The PDK used here is ASAP7 with modified .lib files: the timing, capacitance and power values were changed, while the .lef, .gds and wire RC files are unchanged. All results below are for the modified .lib, and differ from what the original PDK gives.

## src/rtl/ram8k16_pkg.sv

```systemverilog
// Shared types and helpers for the 8+8-bit RAM initiator.
// Holds the FSM state encoding, the byte-lane constants and the byte-merge function.
package ram8k16_pkg;

   localparam int unsigned DATA_W = 16;
   localparam int unsigned LANES  = DATA_W / 8;

   typedef enum logic [1:0] {IDLE, RD, CAP, WR} state_t;

   // Enabled lanes come from new_data; the rest keep old_data.
   function automatic logic [DATA_W-1:0] be_merge(input logic [DATA_W-1:0] old_data,
                                                  input logic [DATA_W-1:0] new_data,
                                                  input logic [LANES-1:0]  be);
      logic [DATA_W-1:0] merged;
      merged = old_data;
      for (int i = 0; i < LANES; i++) begin
         if (be[i]) merged[i*8 +: 8] = new_data[i*8 +: 8];
      end
      return merged;
   endfunction

endpackage

```

## src/rtl/ram8k16_initiator_if.sv

```systemverilog
// Host-side request/response channel of the RAM initiator.
// The host drives the master modport; the initiator uses the slave modport.
interface ram8k16_initiator_if
   import ram8k16_pkg::*;
#(
   parameter int unsigned AW = 10,
   parameter int unsigned DW = DATA_W
);
   logic             req_valid;
   logic             req_ready;
   logic             req_wr;
   logic [AW-1:0]    req_addr;
   logic [DW-1:0]    req_wdata;
   logic [LANES-1:0] req_be;
   logic             rsp_valid;
   logic             rsp_ready;
   logic [DW-1:0]    rsp_rdata;
   logic             rsp_err;

   modport master (
      output req_valid, req_wr, req_addr, req_wdata, req_be, rsp_ready,
      input  req_ready, rsp_valid, rsp_rdata, rsp_err
   );

   modport slave (
      input  req_valid, req_wr, req_addr, req_wdata, req_be, rsp_ready,
      output req_ready, rsp_valid, rsp_rdata, rsp_err
   );
endinterface

```

## src/rtl/ram8k16_initiator.sv

```systemverilog
// Single-outstanding host initiator for the 2-bank synchronous RAM.
// Runs read, full write and read-modify-write byte-enable cycles; range-checks addresses.
module ram8k16_initiator
   import ram8k16_pkg::*;
#(
   parameter int unsigned AW    = 10,
   parameter int unsigned DEPTH = 10,
   parameter int unsigned DW    = DATA_W
) (
   input  logic              clk,
   input  logic              reset,
   ram8k16_initiator_if.slave bus,
   output logic              err_flag,
   output logic [AW-1:0]     mem_addr,
   output logic              mem_wr,
   output logic [DW-1:0]     mem_wdata,
   input  logic [DW-1:0]     mem_rdata
);

   state_t           state;
   logic             held_wr;
   logic [LANES-1:0] held_be;
   logic             in_range;
   logic             accept;

   assign in_range      = 32'(bus.req_addr) < DEPTH;
   assign bus.req_ready = (state == IDLE) & ~bus.rsp_valid & ~reset;
   assign accept        = bus.req_valid & bus.req_ready;
   assign mem_wr        = (state == WR);

   always_ff @(posedge clk) begin
      if (reset) begin
         state         <= IDLE;
         held_wr       <= 1'b0;
         held_be       <= '0;
         err_flag      <= 1'b0;
         mem_addr      <= '0;
         mem_wdata     <= '0;
         bus.rsp_valid <= 1'b0;
         bus.rsp_err   <= 1'b0;
         bus.rsp_rdata <= '0;
      end else begin
         if (bus.rsp_valid && bus.rsp_ready) begin
            bus.rsp_valid <= 1'b0;
            bus.rsp_err   <= 1'b0;
         end

         unique case (state)
            IDLE: begin
               if (accept) begin
                  if (!in_range) begin
                     // Out-of-range: no RAM cycle; reads get an immediate error response.
                     err_flag <= 1'b1;
                     if (!bus.req_wr) begin
                        bus.rsp_valid <= 1'b1;
                        bus.rsp_err   <= 1'b1;
                        bus.rsp_rdata <= '0;
                     end
                  end else begin
                     mem_addr  <= bus.req_addr;
                     mem_wdata <= bus.req_wdata;
                     held_wr   <= bus.req_wr;
                     held_be   <= bus.req_be;
                     if (!bus.req_wr)                state <= RD;
                     else if (bus.req_be == '1)      state <= WR;
                     else if (bus.req_be != '0)      state <= RD;
                  end
               end
            end
            RD:  state <= CAP;
            CAP: begin
               if (held_wr) begin
                  mem_wdata <= be_merge(mem_rdata, mem_wdata, held_be);
                  state     <= WR;
               end else begin
                  bus.rsp_rdata <= mem_rdata;
                  bus.rsp_valid <= 1'b1;
                  bus.rsp_err   <= 1'b0;
                  state         <= IDLE;
               end
            end
            WR:      state <= IDLE;
            default: state <= IDLE;
         endcase
      end
   end

endmodule

```

## src/flat_wrapper.sv

```systemverilog
// flat-port wrapper written by rule: the top's interface ports become plain ports
module ram8k16_initiator_flat import ram8k16_pkg::*;
#(
   parameter int unsigned AW    = 10,
   parameter int unsigned DEPTH = 10,
   parameter int unsigned DW    = DATA_W
)
  (clk, reset, err_flag, mem_addr, mem_wr, mem_wdata, mem_rdata, bus_req_valid, bus_req_wr, bus_req_addr, bus_req_wdata, bus_req_be, bus_rsp_ready, bus_req_ready, bus_rsp_valid, bus_rsp_rdata, bus_rsp_err);
  ram8k16_initiator_if #(.AW(AW), .DW(DW)) bus_i ();
  input  logic clk;
  input  logic reset;
  output logic err_flag;
  output logic [AW-1:0] mem_addr;
  output logic mem_wr;
  output logic [DW-1:0] mem_wdata;
  input  logic [DW-1:0] mem_rdata;
  input wire logic [$bits(bus_i.req_valid)-1:0] bus_req_valid;
  input wire logic [$bits(bus_i.req_wr)-1:0] bus_req_wr;
  input wire logic [$bits(bus_i.req_addr)-1:0] bus_req_addr;
  input wire logic [$bits(bus_i.req_wdata)-1:0] bus_req_wdata;
  input wire logic [$bits(bus_i.req_be)-1:0] bus_req_be;
  input wire logic [$bits(bus_i.rsp_ready)-1:0] bus_rsp_ready;
  output wire logic [$bits(bus_i.req_ready)-1:0] bus_req_ready;
  output wire logic [$bits(bus_i.rsp_valid)-1:0] bus_rsp_valid;
  output wire logic [$bits(bus_i.rsp_rdata)-1:0] bus_rsp_rdata;
  output wire logic [$bits(bus_i.rsp_err)-1:0] bus_rsp_err;
  assign bus_i.req_valid = bus_req_valid;
  assign bus_i.req_wr = bus_req_wr;
  assign bus_i.req_addr = bus_req_addr;
  assign bus_i.req_wdata = bus_req_wdata;
  assign bus_i.req_be = bus_req_be;
  assign bus_i.rsp_ready = bus_rsp_ready;
  assign bus_req_ready = bus_i.req_ready;
  assign bus_rsp_valid = bus_i.rsp_valid;
  assign bus_rsp_rdata = bus_i.rsp_rdata;
  assign bus_rsp_err = bus_i.rsp_err;
  ram8k16_initiator #(.AW(AW), .DEPTH(DEPTH), .DW(DW)) u_core (.clk(clk), .reset(reset), .bus(bus_i), .err_flag(err_flag), .mem_addr(mem_addr), .mem_wr(mem_wr), .mem_wdata(mem_wdata), .mem_rdata(mem_rdata));
endmodule
```

## config.mk

```make
export PLATFORM = asap7
export DESIGN_NAME = ram8k16_initiator_flat
export DESIGN_NICKNAME = d
export VERILOG_FILES = /design/src/rtl/ram8k16_pkg.sv /design/src/rtl/ram8k16_initiator_if.sv /design/src/rtl/ram8k16_initiator.sv /design/src/flat_wrapper.sv
export SDC_FILE = /design/constraint.sdc
export NUM_CORES = 1
export LEC_CHECK = 0
export ABC_CLOCK_PERIOD_IN_PS = 270
export BUFFER_PORTS_ARGS = -buffer_cell BUFx2_ASAP7_75t_R
export CORE_ASPECT_RATIO = 0.7
export CORE_UTILIZATION = 50
export CORNER = TC
export DETAILED_ROUTE_END_ITERATION = 10
export PLACE_DENSITY = 0.79
export SYNTH_ARGS = -nofsm -noshare
export SYNTH_HDL_FRONTEND = slang
export SYNTH_SLANG_ARGS = --single-unit
export TC_NLDM_LIB_FILES = /design/modified/asap7sc7p5t_AO_RVT_TT_nldm_211120.lib /design/modified/asap7sc7p5t_INVBUF_RVT_TT_nldm_220122.lib /design/modified/asap7sc7p5t_OA_RVT_TT_nldm_211120.lib /design/modified/asap7sc7p5t_SIMPLE_RVT_TT_nldm_211120.lib /design/modified/asap7sc7p5t_SEQ_RVT_TT_nldm_220123.lib
export TNS_END_PERCENT = 10
```

## constraint.sdc

```tcl
# times in ps, capacitances in fF
create_clock -name clk -period 270 [get_ports clk]
set_input_delay 40.5 -clock clk [delete_from_list [all_inputs] [get_ports clk]]
set_output_delay 40.5 -clock clk [all_outputs]
set_load 2 [all_outputs]
```

## asap7_excerpts/config.mk

```make
# Excerpt of asap7/config.mk
# The design's config.mk overrides what is set with ?=.
export DONT_USE_CELLS          = *x1p*_ASAP7* *xp*_ASAP7*
export DONT_USE_CELLS          += SDF* ICG*
export IO_PLACER_H             ?= M4
export IO_PLACER_V             ?= M5
export MIN_ROUTING_LAYER       ?= M2
export MIN_CLK_ROUTING_LAYER   ?= M4
export MAX_ROUTING_LAYER       ?= M7
```

## asap7_excerpts/tech.lef

```lef
# Excerpt of asap7/lef/asap7_tech_1x_201209.lef
LAYER M1
  TYPE ROUTING ;
  DIRECTION VERTICAL ;
  PITCH 0.036 ;
  WIDTH 0.018 ;
END M1
LAYER M2
  TYPE ROUTING ;
  DIRECTION HORIZONTAL ;
  WIDTH 0.018 ;
  PITCH 0.045 0.036 ;
END M2
LAYER M3
  TYPE ROUTING ;
  DIRECTION VERTICAL ;
  PITCH 0.036 ;
  WIDTH 0.018 ;
END M3
LAYER M4
  TYPE ROUTING ;
  DIRECTION HORIZONTAL ;
  PITCH 0.048 ;
  WIDTH 0.024 ;
END M4
LAYER M5
  TYPE ROUTING ;
  DIRECTION VERTICAL ;
  PITCH 0.048 ;
  WIDTH 0.024 ;
END M5
LAYER M6
  TYPE ROUTING ;
  DIRECTION HORIZONTAL ;
  PITCH 0.064 ;
  WIDTH 0.032 ;
END M6
LAYER M7
  TYPE ROUTING ;
  DIRECTION VERTICAL ;
  PITCH 0.064 ;
  WIDTH 0.032 ;
  TYPE ROUTING ;
  DIRECTION VERTICAL ;
END M7
# Excerpt of asap7/lef/asap7sc7p5t_28_R_1x_220121a.lef
SITE asap7sc7p5t
  CLASS CORE ;
  SIZE 0.054 BY 0.270 ;
END asap7sc7p5t
```

## asap7_excerpts/setRC.tcl

```tcl
# Excerpt of asap7/setRC.tcl
# Resistance in kohm and capacitance in fF, per um of wire. Final timing uses extracted values instead.
set_layer_rc -layer M2 -resistance 4.62311E-02 -capacitance 1.84542E-01
set_layer_rc -layer M3 -resistance 3.63251E-02 -capacitance 1.53955E-01
set_layer_rc -layer M4 -resistance 2.03083E-02 -capacitance 1.89434E-01
set_layer_rc -layer M5 -resistance 1.93005E-02 -capacitance 1.71593E-01
set_layer_rc -layer M6 -resistance 1.18619E-02 -capacitance 1.76146E-01
set_layer_rc -layer M7 -resistance 1.25311E-02 -capacitance 1.47030E-01
set_wire_rc -signal -resistance 3.23151E-02 -capacitance 1.73323E-01
set_wire_rc -clock -resistance 5.13971E-02 -capacitance 1.44549E-01
```

## asap7_excerpts/modified/cells.lib

```liberty
/* modified .lib (not the original values) */
/* An excerpt, not the whole library; the values are the modified ones that the flow read. It holds,
   for a selection of cell families, the type with the most total area after synthesis of run 1. It
   also covers part of the worst setup path after layout of run 1. Some of that path's arcs have
   their delay table, with only the index points near the path's slews and loads. Further tables are
   examples, with their first few index points only. All files have the units and conditions of the
   first. Everything else is left out. */
/* /design/modified/asap7sc7p5t_AO_RVT_TT_nldm_211120.lib (modified) */
library (asap7sc7p5t_AO_RVT_TT_nldm_211120) {
  delay_model : table_lookup;
  capacitive_load_unit (1,ff);
  leakage_power_unit : "1pW";
  time_unit : "1ps";
  voltage_unit : "1V";
  nom_voltage : 0.7;
  lu_table_template (delay_template_7x7_x1) {
    variable_1 : input_net_transition;
    variable_2 : total_output_net_capacitance;
  }
  power_lut_template (power_template_7x7_x1) {
    variable_1 : input_transition_time;
    variable_2 : total_output_net_capacitance;
  }
  cell (AO21x1_ASAP7_75t_R) {
    area : 0.08748;
    leakage_power () {
      value : 191.706;
    }
    pin (Y) {
      direction : output;
      function : "(A1 * A2) + (B)";
      max_capacitance : 46.08;
      timing () {
        related_pin : "A1";
        timing_sense : positive_unate;
        timing_type : combinational;
        cell_rise (delay_template_7x7_x1) {
          index_1 ("10, 20, 40");
          index_2 ("5.76, 11.52");
          values ( \
            "40.311, 63.9844", \
            "42.468, 66.1408", \
            "46.0682, 69.7427" \
          );
        }
      }
      internal_power () {
        related_pin : "B";
        when : "(!A1 * !A2)";
        rise_power (power_template_7x7_x1) {
          index_1 ("5, 10");
          index_2 ("0.72, 1.44");
          values ( \
            "0.093997, 0.0977672", \
            "0.0901282, 0.0936854" \
          );
        }
      }
    }
    pin (A1) {
      direction : input;
      capacitance : 0.517103;
      rise_capacitance : 0.517103;
      fall_capacitance : 0.509155;
    }
    pin (A2) {
      direction : input;
      capacitance : 0.530119;
      rise_capacitance : 0.530119;
      fall_capacitance : 0.529737;
    }
    pin (B) {
      direction : input;
      capacitance : 0.530785;
      rise_capacitance : 0.524994;
      fall_capacitance : 0.530785;
    }
  }
}
/* /design/modified/asap7sc7p5t_INVBUF_RVT_TT_nldm_220122.lib (modified) */
library (asap7sc7p5t_INVBUF_RVT_TT_nldm_211120) {
  lu_table_template (delay_template_7x7_x1) {
    variable_1 : input_net_transition;
    variable_2 : total_output_net_capacitance;
  }
  cell (BUFx2_ASAP7_75t_R) {
    area : 0.0729;
    leakage_power () {
      value : 257.845;
    }
    pin (Y) {
      direction : output;
      function : "A";
      max_capacitance : 92.16;
    }
    pin (A) {
      direction : input;
      capacitance : 0.523593;
      rise_capacitance : 0.523593;
      fall_capacitance : 0.523545;
    }
  }
  cell (BUFx3_ASAP7_75t_R) {
    area : 0.08748;
    pin (Y) {
      direction : output;
      function : "A";
      max_capacitance : 92.16;
      timing () {
        related_pin : "A";
        timing_sense : positive_unate;
        timing_type : combinational;
        cell_rise (delay_template_7x7_x1) {
          index_1 ("40, 80, 160");
          index_2 ("2.88, 5.76");
          values ( \
            "24.9814, 28.7733", \
            "31.3797, 35.2067", \
            "39.8924, 43.9341" \
          );
        }
      }
    }
    pin (A) {
      direction : input;
      capacitance : 0.616998;
      rise_capacitance : 0.616998;
      fall_capacitance : 0.616975;
    }
  }
  cell (INVx1_ASAP7_75t_R) {
    area : 0.04374;
    leakage_power () {
      value : 99.2481;
    }
    pin (Y) {
      direction : output;
      function : "!A";
      max_capacitance : 46.08;
      timing () {
        related_pin : "A";
        timing_sense : negative_unate;
        timing_type : combinational;
        cell_rise (delay_template_7x7_x1) {
          index_1 ("5, 10");
          index_2 ("0.72, 1.44");
          values ( \
            "10.0844, 14.3682", \
            "12.7011, 16.9592" \
          );
        }
      }
    }
    pin (A) {
      direction : input;
      capacitance : 0.508341;
      rise_capacitance : 0.508341;
      fall_capacitance : 0.508111;
    }
  }
}
/* /design/modified/asap7sc7p5t_OA_RVT_TT_nldm_211120.lib (modified) */
library (asap7sc7p5t_OA_RVT_TT_nldm_211120) {
  lu_table_template (delay_template_7x7_x1) {
    variable_1 : input_net_transition;
    variable_2 : total_output_net_capacitance;
  }
  power_lut_template (power_template_7x7_x1) {
    variable_1 : input_transition_time;
    variable_2 : total_output_net_capacitance;
  }
  cell (OA211x2_ASAP7_75t_R) {
    area : 0.11664;
    leakage_power () {
      value : 207.564;
    }
    pin (Y) {
      direction : output;
      function : "(A1 * B * C) + (A2 * B * C)";
      max_capacitance : 92.16;
      timing () {
        related_pin : "A1";
        timing_sense : positive_unate;
        timing_type : combinational;
        cell_rise (delay_template_7x7_x1) {
          index_1 ("5, 10, 20");
          index_2 ("1.44, 2.88");
          values ( \
            "29.4356, 34.1201", \
            "31.0122, 35.7026", \
            "34.4753, 39.1487" \
          );
        }
      }
      internal_power () {
        related_pin : "C";
        when : "(!A1 * A2 * B)";
        rise_power (power_template_7x7_x1) {
          index_1 ("5, 10, 20");
          index_2 ("1.44, 2.88, 5.76");
          values ( \
            "0.167855, 0.173368, 0.180413", \
            "0.166097, 0.171735, 0.179263", \
            "0.164845, 0.17005, 0.177126" \
          );
        }
      }
    }
    pin (A1) {
      direction : input;
      capacitance : 0.507616;
      rise_capacitance : 0.502448;
      fall_capacitance : 0.507616;
    }
    pin (A2) {
      direction : input;
      capacitance : 0.537584;
      rise_capacitance : 0.537317;
      fall_capacitance : 0.537584;
    }
    pin (B) {
      direction : input;
      capacitance : 0.409564;
      rise_capacitance : 0.409564;
      fall_capacitance : 0.403051;
    }
    pin (C) {
      direction : input;
      capacitance : 0.420632;
      rise_capacitance : 0.420632;
      fall_capacitance : 0.41169;
    }
  }
}
/* /design/modified/asap7sc7p5t_SIMPLE_RVT_TT_nldm_211120.lib (modified) */
library (asap7sc7p5t_SIMPLE_RVT_TT_nldm_211120) {
  lu_table_template (delay_template_7x7_x1) {
    variable_1 : input_net_transition;
    variable_2 : total_output_net_capacitance;
  }
  cell (AND2x2_ASAP7_75t_R) {
    area : 0.08748;
    leakage_power () {
      value : 260.628;
    }
    pin (Y) {
      direction : output;
      function : "(A * B)";
      max_capacitance : 92.16;
    }
    pin (A) {
      direction : input;
      capacitance : 0.367328;
      rise_capacitance : 0.367328;
      fall_capacitance : 0.357278;
    }
    pin (B) {
      direction : input;
      capacitance : 0.400005;
      rise_capacitance : 0.399779;
      fall_capacitance : 0.400005;
    }
  }
  cell (AND5x2_ASAP7_75t_R) {
    area : 0.2916;
    pin (Y) {
      direction : output;
      function : "(A * B * C * D * E)";
      max_capacitance : 368.64;
      timing () {
        related_pin : "C";
        timing_sense : positive_unate;
        timing_type : combinational;
        cell_rise (delay_template_7x7_x1) {
          index_1 ("20, 40, 80");
          index_2 ("11.52, 23.04, 46.08");
          values ( \
            "69.4716, 95.1342, 144.696", \
            "73.6038, 99.272, 148.826", \
            "80.5027, 106.368, 155.98" \
          );
        }
      }
    }
    pin (A) {
      direction : input;
      capacitance : 0.758035;
      rise_capacitance : 0.753586;
      fall_capacitance : 0.758035;
    }
    pin (B) {
      direction : input;
      capacitance : 0.721218;
      rise_capacitance : 0.721218;
      fall_capacitance : 0.695272;
    }
    pin (C) {
      direction : input;
      capacitance : 0.743142;
      rise_capacitance : 0.743142;
      fall_capacitance : 0.716695;
    }
    pin (D) {
      direction : input;
      capacitance : 0.72019;
      rise_capacitance : 0.72019;
      fall_capacitance : 0.689077;
    }
    pin (E) {
      direction : input;
      capacitance : 0.71055;
      rise_capacitance : 0.71055;
      fall_capacitance : 0.680654;
    }
  }
  cell (NAND2x1_ASAP7_75t_R) {
    area : 0.08748;
    leakage_power () {
      value : 104.921;
    }
    pin (Y) {
      direction : output;
      function : "(!A) + (!B)";
      max_capacitance : 46.08;
      timing () {
        related_pin : "A";
        timing_sense : negative_unate;
        timing_type : combinational;
        cell_rise (delay_template_7x7_x1) {
          index_1 ("5, 10, 20");
          index_2 ("0.72, 1.44, 2.88");
          values ( \
            "10.896, 14.0084, 20.0789", \
            "12.6971, 15.9117, 21.962", \
            "16.5382, 19.6922, 25.8175" \
          );
        }
      }
    }
    pin (A) {
      direction : input;
      capacitance : 0.910968;
      rise_capacitance : 0.910968;
      fall_capacitance : 0.877653;
    }
    pin (B) {
      direction : input;
      capacitance : 0.911105;
      rise_capacitance : 0.909736;
      fall_capacitance : 0.911105;
    }
  }
  cell (NOR2x1_ASAP7_75t_R) {
    area : 0.08748;
    leakage_power () {
      value : 118.991;
    }
    pin (Y) {
      direction : output;
      function : "(!A * !B)";
      max_capacitance : 46.08;
      timing () {
        related_pin : "B";
        timing_sense : negative_unate;
        timing_type : combinational;
        cell_fall (delay_template_7x7_x1) {
          index_1 ("40, 80, 160");
          index_2 ("0.72, 1.44");
          values ( \
            "18.334, 23.4893", \
            "24.2261, 31.1526", \
            "32.3702, 41.8217" \
          );
        }
      }
    }
    pin (A) {
      direction : input;
      capacitance : 0.791074;
      rise_capacitance : 0.761357;
      fall_capacitance : 0.791074;
    }
    pin (B) {
      direction : input;
      capacitance : 0.803572;
      rise_capacitance : 0.803572;
      fall_capacitance : 0.801621;
    }
  }
  cell (OR3x1_ASAP7_75t_R) {
    area : 0.08748;
    leakage_power () {
      value : 140.277;
    }
    pin (Y) {
      direction : output;
      function : "(A) + (B) + (C)";
      max_capacitance : 46.08;
      timing () {
        related_pin : "A";
        timing_sense : positive_unate;
        timing_type : combinational;
        cell_rise (delay_template_7x7_x1) {
          index_1 ("5, 10, 20");
          index_2 ("0.72, 1.44");
          values ( \
            "13.5708, 16.6923", \
            "15.28, 18.3956", \
            "18.2125, 21.3356" \
          );
        }
      }
    }
    pin (A) {
      direction : input;
      capacitance : 0.455462;
      rise_capacitance : 0.455462;
      fall_capacitance : 0.453847;
    }
    pin (B) {
      direction : input;
      capacitance : 0.425858;
      rise_capacitance : 0.417142;
      fall_capacitance : 0.425858;
    }
    pin (C) {
      direction : input;
      capacitance : 0.426078;
      rise_capacitance : 0.416549;
      fall_capacitance : 0.426078;
    }
  }
}
/* /design/modified/asap7sc7p5t_SEQ_RVT_TT_nldm_220123.lib (modified) */
library (asap7sc7p5t_SEQ_RVT_TT_nldm_220123) {
  lu_table_template (delay_template_7x7) {
    variable_1 : input_net_transition;
    variable_2 : total_output_net_capacitance;
  }
  power_lut_template (passive_power_template_7x1) {
    variable_1 : input_transition_time;
  }
  cell (DFFHQNx1_ASAP7_75t_R) {
    area : 0.2916;
    leakage_power () {
      value : 328.524;
    }
    pin (QN) {
      direction : output;
      function : "IQN";
      max_capacitance : 46.08;
      timing () {
        related_pin : "CLK";
        timing_sense : non_unate;
        timing_type : rising_edge;
        cell_rise (delay_template_7x7) {
          index_1 ("10, 20, 40");
          index_2 ("1.44, 2.88, 5.76");
          values ( \
            "58.8387, 67.5706, 82.207", \
            "62.4243, 71.1553, 85.7929", \
            "68.3676, 77.1048, 91.7377" \
          );
        }
      }
    }
    pin (CLK) {
      direction : input;
      capacitance : 0.360799;
      rise_capacitance : 0.360595;
      fall_capacitance : 0.360799;
      internal_power () {
        when : "(!D * !QN)";
        fall_power (passive_power_template_7x1) {
          index_1 ("5, 10, 20");
          values ( \
            "0.619744, 0.616037, 0.609666" \
          );
        }
      }
    }
    pin (D) {
      direction : input;
      capacitance : 0.424705;
      rise_capacitance : 0.424705;
      fall_capacitance : 0.422337;
    }
    ff (IQN,IQNN) {
      clocked_on : "CLK";
      next_state : "!D";
    }
  }
}
```

(results with the modified .lib)
The excerpt's cells in the synthesized netlist of run 1
Cells by type
  DFFHQNx1: number 50, total area 14.580 um2
  OA211x2: number 41, total area 4.782 um2
  AO21x1: number 32, total area 2.799 um2
  INVx1: number 51, total area 2.231 um2
  NOR2x1: number 25, total area 2.187 um2
  AND2x2: number 18, total area 1.575 um2
  BUFx2: number 18, total area 1.312 um2
  BUFx3: number 4, total area 0.350 um2
  AND5x2: number 1, total area 0.292 um2
  NAND2x1: number 3, total area 0.262 um2
  OR3x1: number 3, total area 0.262 um2
  other types (17): number 66, total area 7.932 um2
  total: number 312, total area 38.564 um2

Worst setup path after layout of run 1, arc by arc
With extracted wires. A load is pins plus wire; the timer also models wire resistance, so a delay can differ from the table's value at that load.
Launch
  kind: flip-flop to flip-flop
  launch clock arrival: 48.0 ps
Arcs
  DFFHQNx1: pins CLK to QN, transitions rise to rise, wire delay to the input 0.0 ps, input transition 34.1 ps, load 3.20 fF, arc delay 76.9 ps
  AND5x2: pins C to Y, transitions rise to rise, wire delay to the input 0.2 ps, input transition 44.5 ps, load 15.60 fF, arc delay 80.7 ps
  BUFx3: pins A to Y, transitions rise to rise, wire delay to the input 4.4 ps, input transition 90.4 ps, load 3.70 fF, arc delay 33.4 ps
  AO21x1: pins A1 to Y, transitions rise to rise, wire delay to the input 0.1 ps, input transition 15.9 ps, load 6.00 fF, arc delay 42.2 ps
  NOR2x1: pins B to Y, transitions rise to fall, wire delay to the input 0.8 ps, input transition 61.5 ps, load 0.60 fF, arc delay 20.5 ps
End of the path
  data arrival time: 307.3 ps
  required time: 315.9 ps
  setup slack: 8.6 ps

(results with the modified .lib)
==> flow_summary.toml, run 1 <==
[outcome]
status = "finished, final reports clean"

[clocking]
cts.clk_slew.worst_paths_ps = 34
cts_made_buffers = 5
htree_levels = 2
cts_setup_buffers = 0
clock-sinks = 50
cts_tree = "built"
clk_path_buf_depth = 2
clock_latency_ps = 48
ctsHoldBuffers = 0
postCtsResizedCells = 0
cts_root_buf = "BUFx2"

[worst_setup_path]
startpoint_type = "register"
crit_slowest_cell = "AND5x2"
endpoint_kind = "register"
critPathArrivalTime_ps = 307
cpLargestDelayFamily = "simple AND/OR/NAND/NOR gates"
worstPathMaxFanout = 24
required_ps = 316
cp_slowest_stage_delay_ps = 81
crit_chain = "AND5x2 -> BUFx3 -> AO21x1 -> NOR2x1"
cp_num_buf_inv = 1
crit_type = "register to register"

[sta]
setup_viol = 0
timing.slew.headroom_pct = 71.5
skew_ps = 4.04
fin_tns_setup_ps = 0
rsz0062_at_grt = "false"
timing.final.crit_share_pct = 96.8
drv_slew = 0
layout_setup_ws_ps = 8.58
fmax_mhz = 3830
tightest_slew_ps = 91.1
min_period_ps = 261
hold_violations = 0

[finish]
drive_above_1_share_pct = 48.8
multi_input_area_sq_um = 18.6
syn2layout_area_growth_pct = 20.7
num_antenna_cells = 0
fin_nets = 452
fin_area_sq_um = 46.6
final_cell_mix = "BUFx2, INVx1, DFFHQNx1"
layout_commonest_cell = "BUFx2"
fillerInstances = 389
final_util_pct = 63.6
regArea_sq_um = 14.6
fin_cells = 456

[drt]
viasPerCell = 6.98
wire_per_inst_um = 1.95
drt-initial-drc-count = 118
dr_wl_m4_um = 132
first_pass_iters = 4
dr_wl_m3_um = 382
num_vias = 3184
drc = 0
wl_um = 887
m2_length_um = 336
ant_nets = 0

[yosys]
synth_nets = 361
synth_area_per_cell_sq_um = 0.124
yosysSeqAreaShare_pct = 37.8
syn_area_sq_um = 38.6
synth_cells = 312
ys_types = 28
synth_area_leader_cell = "DFFHQNx1"
synth_warnings = 1
ys_seq_elements = 50
synth_top_area_share_pct = 37.8
netlist_top_cells_area = "DFFHQNx1, OA211x2, AO21x1"

[place]
place_hpwl_um = 668
place_inst = 448
place.gp.congestion = 0.533
placement.io_buffers = 95
dp_slack_ps = 13.9
place_area_sq_um = 45.8

[grt]
grt_usage_pct = 9.36
grt_pass1_wl_um = 1410
grt.overflow.total = 0
grt_pass1_vias = 2974
grt_max_degree = 48

[power]
p_int_uw = 282
swShare_pct = 21.7
vdd_drop_max_uv = 2480
power_frac_clock_pct = 25.2
seqPwrFrac_pct = 65.6
p_comb_share_pct = 9.2
p_sw_uw = 78.4
p_per_area_nw_per_um2 = 7750
p_leak_nw = 79.5

[job]
cap_viol_max_count = 0

[floorplanning]
dieWidth_um = 12.5
start_util_pct = 52.7
core_area_sq_um = 73.2
placementRows = 26
num_io_pins = 96
die_h_um = 9.35
fp.dieArea_sq_um = 117

[worst_hold_path]
hold_class = "input port to register"
[final timing paths]
kind	start	end	slack, ps	cells after the start
setup / recovery	u_core.bus.rsp_valid	u_core.mem_addr[5]	9	4
hold / removal	bus_req_addr[0]	u_core.mem_addr[0]	20	2
setup reg to reg	u_core.bus.rsp_valid	u_core.mem_addr[5]	9	4
hold reg to reg	u_core.mem_addr[9]	u_core.mem_addr[9]	59	1
[area by class of cell]
class	instances	share of cell area, %
clock buffer	7	1.35
clock inverter	1	0.188
inverter	53	5.20
multi-input combinational	180	40.1
sequential	50	31.3
tap	52	3.26
timing repair buffer	113	18.6
[power by group through the flow]
stage	combinational (mW)	sequential, mW	clock, mW
4_1_cts	0.0331	0.237	0.0920
5_1_grt	0.0347	0.237	0.0967
6_report	0.0330	0.237	0.0911
2_1_floorplan	0.0211	0.247	0
3_5_place_dp	0.0329	0.247	0
3_3_place_gp	0.0329	0.247	0
[registers in the layout (all words and copies together) (netlist names)]
| name | cells |
|---|---|
| u_core.bus.rsp_err | 1 |
| u_core.bus.rsp_rdata | 16 |
| u_core.bus.rsp_valid | 1 |
| u_core.err_flag | 1 |
| u_core.held_be | 2 |
| u_core.held_wr | 1 |
| u_core.mem_addr | 10 |
| u_core.mem_wdata | 16 |
| u_core.state | 2 |
[metal layers]
layer | vias to the layer above | track usage, % | part of all wire [%]
M7 | - | 0 | 0
M6 | 0 | 0 | 0
M5 | 0 | 2.74 | 3.9
M4 | 50 | 4.27 | 15
M3 | 265 | 16.2 | 43
M2 | 1617 | 22.9 | 38
M1 | 1252 | - | -
[cells by family (layout without fill, tap and decap cells)]
| logic type | count (synthesis) | count (layout) | synth area share [%] |
|---|---|---|---|
| AO/OA/AOI/OAI | 107 | 107 | 30.8 |
| buffers and inverters | 82 | 174 | 13.8 |
| AND/OR/NAND/NOR | 73 | 73 | 17.5 |
| flip-flops | 50 | 50 | 37.8 |
[cells in the mapped netlist, drive strengths merged]
library cell / n
AND2: 18
OA21: 3
OAI21: 2
AOI22: 2
AND5: 2
OR5: 1
DFFHQN: 50
AND3: 16
AO221: 16
NOR3: 1
AND4: 2
INV: 53
AO21: 42
OR2: 1
OR3: 3
BUF: 29
OR4: 1
NAND2: 3
AOI21: 1
OA211: 41
NOR2: 25
[stage by stage]
| step | hold WS (ps) | power (mW) |
|---|---|---|
| final | 19.8 | 0.361 |
| after global routing | 17.5 | 0.368 |
| after CTS | 19.2 | 0.362 |
| after detailed placement | 59.6 | 0.280 |
| after global placement | 60.0 | 0.280 |
| after floorplan | 56.9 | 0.268 |
No activity file was read; power rests on OpenSTA's default activity.
==> run 2: changes to the inputs <==
--- a/config.mk
+++ b/config.mk
@@ -8,10 +8,10 @@
 export ABC_CLOCK_PERIOD_IN_PS = 270
 export BUFFER_PORTS_ARGS = -buffer_cell BUFx2_ASAP7_75t_R
 export CORE_ASPECT_RATIO = 0.7
-export CORE_UTILIZATION = 50
+export CORE_UTILIZATION = 52
 export CORNER = TC
 export DETAILED_ROUTE_END_ITERATION = 10
-export PLACE_DENSITY = 0.79
+export PLACE_DENSITY = 0.81
 export SYNTH_ARGS = -nofsm -noshare
 export SYNTH_HDL_FRONTEND = slang
 export SYNTH_SLANG_ARGS = --single-unit
(results with the modified .lib)
==> run 2 against run 1 <==
Hold slack lost 1.6 ps. Critical path depth down 1. Maximum frequency down 1.3%. Sequential share of layout area grew 0.13 points. Largest power group unchanged. Sequential power about the same. Total power fell by 2.0%. Via count decreased by 0.91%. Die area decreased by 3.1%. Highest routed layer unchanged. Critical path type unchanged. Largest cell class unchanged.
==> flow_summary.toml, run 2 (same netlist as run 1, synthesis figures left out) <==
[outcome]
status = "finished, final reports clean"

[sta]
hold_violations = 0
skew_ps = 4.10
min_period_ps = 265
timing.slew.headroom_pct = 71.8
fmax_mhz = 3780
setup_viol = 0
tightest_slew_ps = 90.3
rsz0062_at_grt = "true"
drv_slew = 0
timing.final.crit_share_pct = 98.1

[worst_hold_path]
worstHoldEndpoint = "u_core.mem_addr[0]"
hp-start = "bus_req_addr[0]"
hold_class = "input port to register"
hold_depth = 2

[worst_setup_path]
worstPathMaxFanout = 24
endpoint_kind = "register"
crit_chain = "AND5x2 -> AOI22x1 -> OA211x2"
required_ps = 316
startpoint_type = "register"
crit_type = "register to register"
crit_slowest_cell = "AND5x2"
critPathArrivalTime_ps = 311
timing.rr.end = "u_core.mem_wdata[7]"
r2r_setup_slack_ps = 5
cp_slowest_stage_delay_ps = 85
rr_startpoint = "u_core.bus.rsp_valid"
ff2ff_path_depth = 3

[finish]
regArea_sq_um = 14.6
multi_input_area_sq_um = 18.7
layout_commonest_cell = "BUFx2"
fillerInstances = 427
num_antenna_cells = 0
top_regs = "u_core.bus.rsp_rdata (16), u_core.mem_wdata (16), u_core.mem_addr (10)"
drive_above_1_share_pct = 48.9
fin_cells = 453
syn2layout_area_growth_pct = 20.2
fin_nets = 449
final_cell_mix = "BUFx2, INVx1, DFFHQNx1"
fin_area_sq_um = 46.4

[place]
place.gp.congestion = 0.533
place_inst = 445
place_hpwl_um = 660
place_area_sq_um = 45.6
placement.io_buffers = 95

[clocking]
cts_setup_buffers = 0
cts_tree = "built"
cts.clk_slew.worst_paths_ps = 36
clk_path_buf_depth = 2
cts_root_buf = "BUFx2"
htree_levels = 2
ctsHoldBuffers = 0
cts_made_buffers = 5
clock-sinks = 50
clock_latency_ps = 48

[grt]
grt_use_m4_pct = 4.44
grtUsagem3_pct = 16.1
grt_max_degree = 46
grt.overflow.total = 0
top_usage_layer = "M2"
grt_pass1_wl_um = 1360
grt_usage_pct = 9.19
grt_pass1_vias = 2935
gr-usage-m2_pct = 22.2

[drt]
num_vias = 3155
drc = 0
drt-initial-drc-count = 174
viasPerCell = 6.96
first_pass_iters = 4
ant_nets = 0
wl_um = 870
wire_per_inst_um = 1.92

[floorplanning]
placementRows = 26
die_h_um = 9.20
start_util_pct = 53.5
num_io_pins = 96
fp.dieArea_sq_um = 113
core_area_sq_um = 72.0
dieWidth_um = 12.3

[power]
p_per_area_nw_per_um2 = 7630
vdd_drop_max_uv = 2880
p_leak_nw = 78.9

[job]
cap_viol_max_count = 0
==> run 2: changes by cell type in the layout (fill, tap and decap cells not counted) <==
cell,previous run,this run
BUFx3,15,11
BUFx5,1,0
INVx4,1,2
INVx6,1,2
NAND2x1,3,2
NAND2x2,0,1
OR3x1,3,2
OR3x2,0,1
==> run 2: critical path, delay by kind of cell (launching register included) <==
kind | cells | cell delay, ps
simple gates | 1 | 85
compound gates | 2 | 92
flops | 1 | 84
==> run 2: area by class of cell <==
cell class | count | area share (%)
clock inverters | 3 | 0.629
well taps | 52 | 3.27
repair buffers | 110 | 18.3
inverters | 53 | 5.22
clock buffers | 5 | 0.786
multi-input cells | 180 | 40.4
flip-flops and latches | 50 | 31.4
==> run 2: worst max path at each step <==
stage | cells past startpoint | slack (ps) | endpoint | startpoint
4_1_cts | 4 | 0.2 | u_core.held_be[0] | u_core.bus.rsp_valid
6_report | 3 | 5 | u_core.mem_wdata[7] | u_core.bus.rsp_valid
3_3_place_gp | 4 | -0.8 | u_core.bus.rsp_rdata[4] | u_core.state[0]
5_1_grt | 3 | -3 | u_core.mem_wdata[9] | u_core.bus.rsp_valid
2_1_floorplan | 6 | 13 | u_core.bus.rsp_rdata[0] | u_core.bus.rsp_valid
3_5_place_dp | 4 | -3 | u_core.bus.rsp_rdata[2] | u_core.state[0]
==> run 2: power by group <==
| group | internal (mW) | leakage (nW) | switching [mW] | total (mW) |
|---|---|---|---|---|
| logic | 0.0154 | 61.9 | 0.0174 | 0.0328 |
| registers | 0.236 | 15.6 | 0.000682 | 0.237 |
| clock network | 0.0196 | 1.34 | 0.0647 | 0.0842 |
| total | 0.271 | 78.9 | 0.0827 | 0.354 |
==> run 2: routing by layer <==
metal / routed length (um) / up-vias
M7: 0 / -
M6: 0 / 0
M5: 30 / 0
M4: 135 / 40
M3: 373 / 267
M2: 331 / 1602
M1: - / 1246
==> run 2: per-stage QoR <==
| step | setup TNS (ps) | hold WS (ps) | util [%] | worst slack (ps) | power (mW) |
|---|---|---|---|---|---|
| 4_1_cts | 0 | 18.0 | 64.2 | 0.205 | 0.353 |
| 5_1_grt | -16.2 | 15.7 | 64.4 | -2.92 | 0.361 |
| 3_5_place_dp | -22.3 | 59.6 | 63.3 | -2.83 | 0.280 |
| 2_1_floorplan | 0 | 56.9 | - | 13.4 | 0.268 |
| 3_3_place_gp | -6.59 | 59.5 | 63.3 | -0.834 | 0.280 |
| 6_report | 0 | 18.2 | 64.4 | 5.23 | 0.354 |
==> run 2: repair_timing <==
action | in CTS | in global routing
gates resized for setup | 1 | 2
endpoints found under the setup margin | 16 | 22
cloned | 0 | 0
pin swaps | 0 | 4
==> run 3: changes to the inputs <==
--- a/config.mk
+++ b/config.mk
@@ -5,13 +5,13 @@
 export SDC_FILE = /design/constraint.sdc
 export NUM_CORES = 1
 export LEC_CHECK = 0
-export ABC_CLOCK_PERIOD_IN_PS = 270
-export BUFFER_PORTS_ARGS = -buffer_cell BUFx2_ASAP7_75t_R
-export CORE_ASPECT_RATIO = 0.7
-export CORE_UTILIZATION = 52
+export ABC_CLOCK_PERIOD_IN_PS = 310
+export CORE_ASPECT_RATIO = 2
+export CORE_UTILIZATION = 60
 export CORNER = TC
 export DETAILED_ROUTE_END_ITERATION = 10
-export PLACE_DENSITY = 0.81
+export DONT_BUFFER_PORTS = 1
+export PLACE_DENSITY = 0.78
 export SYNTH_ARGS = -nofsm -noshare
 export SYNTH_HDL_FRONTEND = slang
 export SYNTH_SLANG_ARGS = --single-unit
==> constraint.sdc (replaced) <==
# times in ps, capacitances in fF
create_clock -name clk -period 310 [get_ports clk]
set_input_delay 46.5 -clock clk [delete_from_list [all_inputs] [get_ports clk]]
set_output_delay 46.5 -clock clk [all_outputs]
set_load 2 [all_outputs]
(results with the modified .lib)
==> run 3 against run 2 <==
Sequential share of layout area rose by 5.1 points. Register-to-register slack improved by 26 ps. Final area fell by 14%. Clock skew fell by 1.4 ps. Sequential power fell by 13%. Maximum frequency fell by 5.0%. Via count fell by 14%. Critical path depth rose by 1. Utilization fell by 0.14 points. Combinational power fell by 50%. Non-clock buffer count fell by 101. Clock power rose by 13%. Largest cell class unchanged. Largest power group unchanged.
==> flow_summary.toml, run 3 (same netlist as run 1, synthesis figures left out) <==
[worst_hold_path]
hold_depth = 1
worstHoldEndpoint = "u_core.held_be[0]"
hp-start = "bus_req_be[0]"
hold_class = "input port to register"

[clocking]
cts_tree = "built"
clock-sinks = 50
cts.clk_slew.worst_paths_ps = 22
clock_latency_ps = 50
cts_root_buf = "BUFx4"
htree_levels = 2
cts_made_buffers = 5
clk_path_buf_depth = 2

[drt]
first_pass_iters = 4
viasPerCell = 7.10
num_vias = 2714
drt-initial-drc-count = 92
wl_um = 803
ant_nets = 0
drc = 0
wire_per_inst_um = 2.10

[worst_setup_path]
required_ps = 348
ff2ff_path_depth = 4
cpLargestDelayFamily = "compound AO/OA/AOI/OAI gates"
cp_slowest_stage_delay_ps = 90
crit_chain = "NOR2x1 -> AND2x2 -> AOI22x1 -> OA211x2"
critPathArrivalTime_ps = 316
cp_num_buf_inv = 0
crit_slowest_cell = "DFFHQNx1"
crit_type = "register to register"
timing.rr.end = "u_core.mem_wdata[1]"
r2r_setup_slack_ps = 31
endpoint_kind = "register"
startpoint_type = "register"
rr_startpoint = "u_core.state[1]"
worstPathMaxFanout = 19

[sta]
hold_violations = 0
tightest_slew_ps = 124
min_period_ps = 279
rsz0062_at_grt = "false"
drv_slew = 0
timing.final.crit_share_pct = 89.9
skew_ps = 2.66
setup_viol = 0
holdWs_ps = 12.1
timing.slew.headroom_pct = 61.1
fmax_mhz = 3590

[grt]
grt_usage_pct = 9.57
grt_pass1_wl_um = 1260
grt_max_degree = 46
grt.overflow.total = 0
grt_pass1_vias = 2582

[finish]
regArea_sq_um = 14.6
fin_nets = 348
final_util_pct = 64.2
top_regs = "u_core.bus.rsp_rdata (16), u_core.mem_wdata (16), u_core.mem_addr (10)"
layout_commonest_cell = "INVx1"
num_antenna_cells = 0
final_cell_mix = "INVx1, DFFHQNx1, OA211x2"
fillerInstances = 355
syn2layout_area_growth_pct = 3.55
multi_input_area_sq_um = 18.7
drive_above_1_share_pct = 31.3

[power]
p_comb_share_pct = 5.1
power_frac_clock_pct = 29.9
p_per_area_nw_per_um2 = 7970
p_int_uw = 255
seqPwrFrac_pct = 65.0
p_leak_nw = 59.1
p_sw_uw = 63.4
finalPower_uw = 318
swShare_pct = 19.9
vdd_drop_max_uv = 6690

[place]
placement.io_buffers = 0
place.gp.congestion = 0.540
place_hpwl_um = 612

[floorplanning]
dieWidth_um = 7.67
fp.dieArea_sq_um = 102
die_h_um = 13.3
num_io_pins = 96
placementRows = 41
start_util_pct = 62.0
core_area_sq_um = 62.2

[outcome]
status = "finished, final reports clean"

[job]
cap_viol_max_count = 0
[run 3: cell types whose count changed in the layout (fill, tap and decap cells not counted), sizes merged]
cell / delta
BUF: -100
INV: -1
[run 3: power groups by stage]
stage	sequential, mW	combinational (mW)	clock (mW)
floorplan	0.215	0.0184	0
global placement	0.216	0.0159	0
detailed placement	0.216	0.0158	0
CTS	0.207	0.0163	0.0965
global route	0.207	0.0171	0.102
finish	0.207	0.0163	0.0952
[run 3: area by class of cell]
class                   count  area share (%)
clock inverters             2           0.365
inverters                  53            6.06
multi-input cells         180            46.7
repair buffers              9            2.26
flip-flops and latches     50            36.5
clock buffers               6            2.08
well taps                  82            5.99
[run 3: worst max-delay path by stage]
stage	endpoint	startpoint	cells after the start
global route	u_core.mem_wdata[1]	u_core.state[1]	4
finish	u_core.mem_wdata[1]	u_core.state[1]	4
floorplan	u_core.bus.rsp_rdata[0]	u_core.bus.rsp_valid	6
global placement	u_core.bus.rsp_rdata[15]	u_core.state[0]	4
detailed placement	u_core.bus.rsp_rdata[15]	u_core.state[0]	4
CTS	u_core.bus.rsp_rdata[2]	u_core.state[0]	4
[run 3: per-layer routing]
layer	up-vias	global-route usage [%]	wire length, um
M1	1044	-	-
M2	1403	18.0	243
M3	199	18.6	383
M4	68	4.72	98
M5	0	5.88	78
M6	0	0	0
M7	-	0	0
[run 3: stage by stage]
stage,setup TNS (ps),instance area (sq um),worst slack [ps],cells
4_1_cts,0,39.9,10.4,382
3_3_place_gp,0,38.8,0.0714,373
3_5_place_dp,-64.5,38.8,-6.67,373
2_1_floorplan,0,38.6,53.4,312
5_1_grt,0,39.9,20.1,382
6_report,0,39.9,31.3,382
[run 3: repair_timing]
action                                 CTS  global route
hold buffers                             0             0
endpoints found under the hold margin    0             0
resized for setup                        0             1
pin swaps                                0             0
setup buffers                            1             0
setup endpoints to repair               16            11
[run 3: worst register-to-register path, stage by stage, from the launching register on]
cell	delay, ps
DFFHQNx1	90
NOR2x1	32
AND2x2	52
AOI22x1	48
OA211x2	46
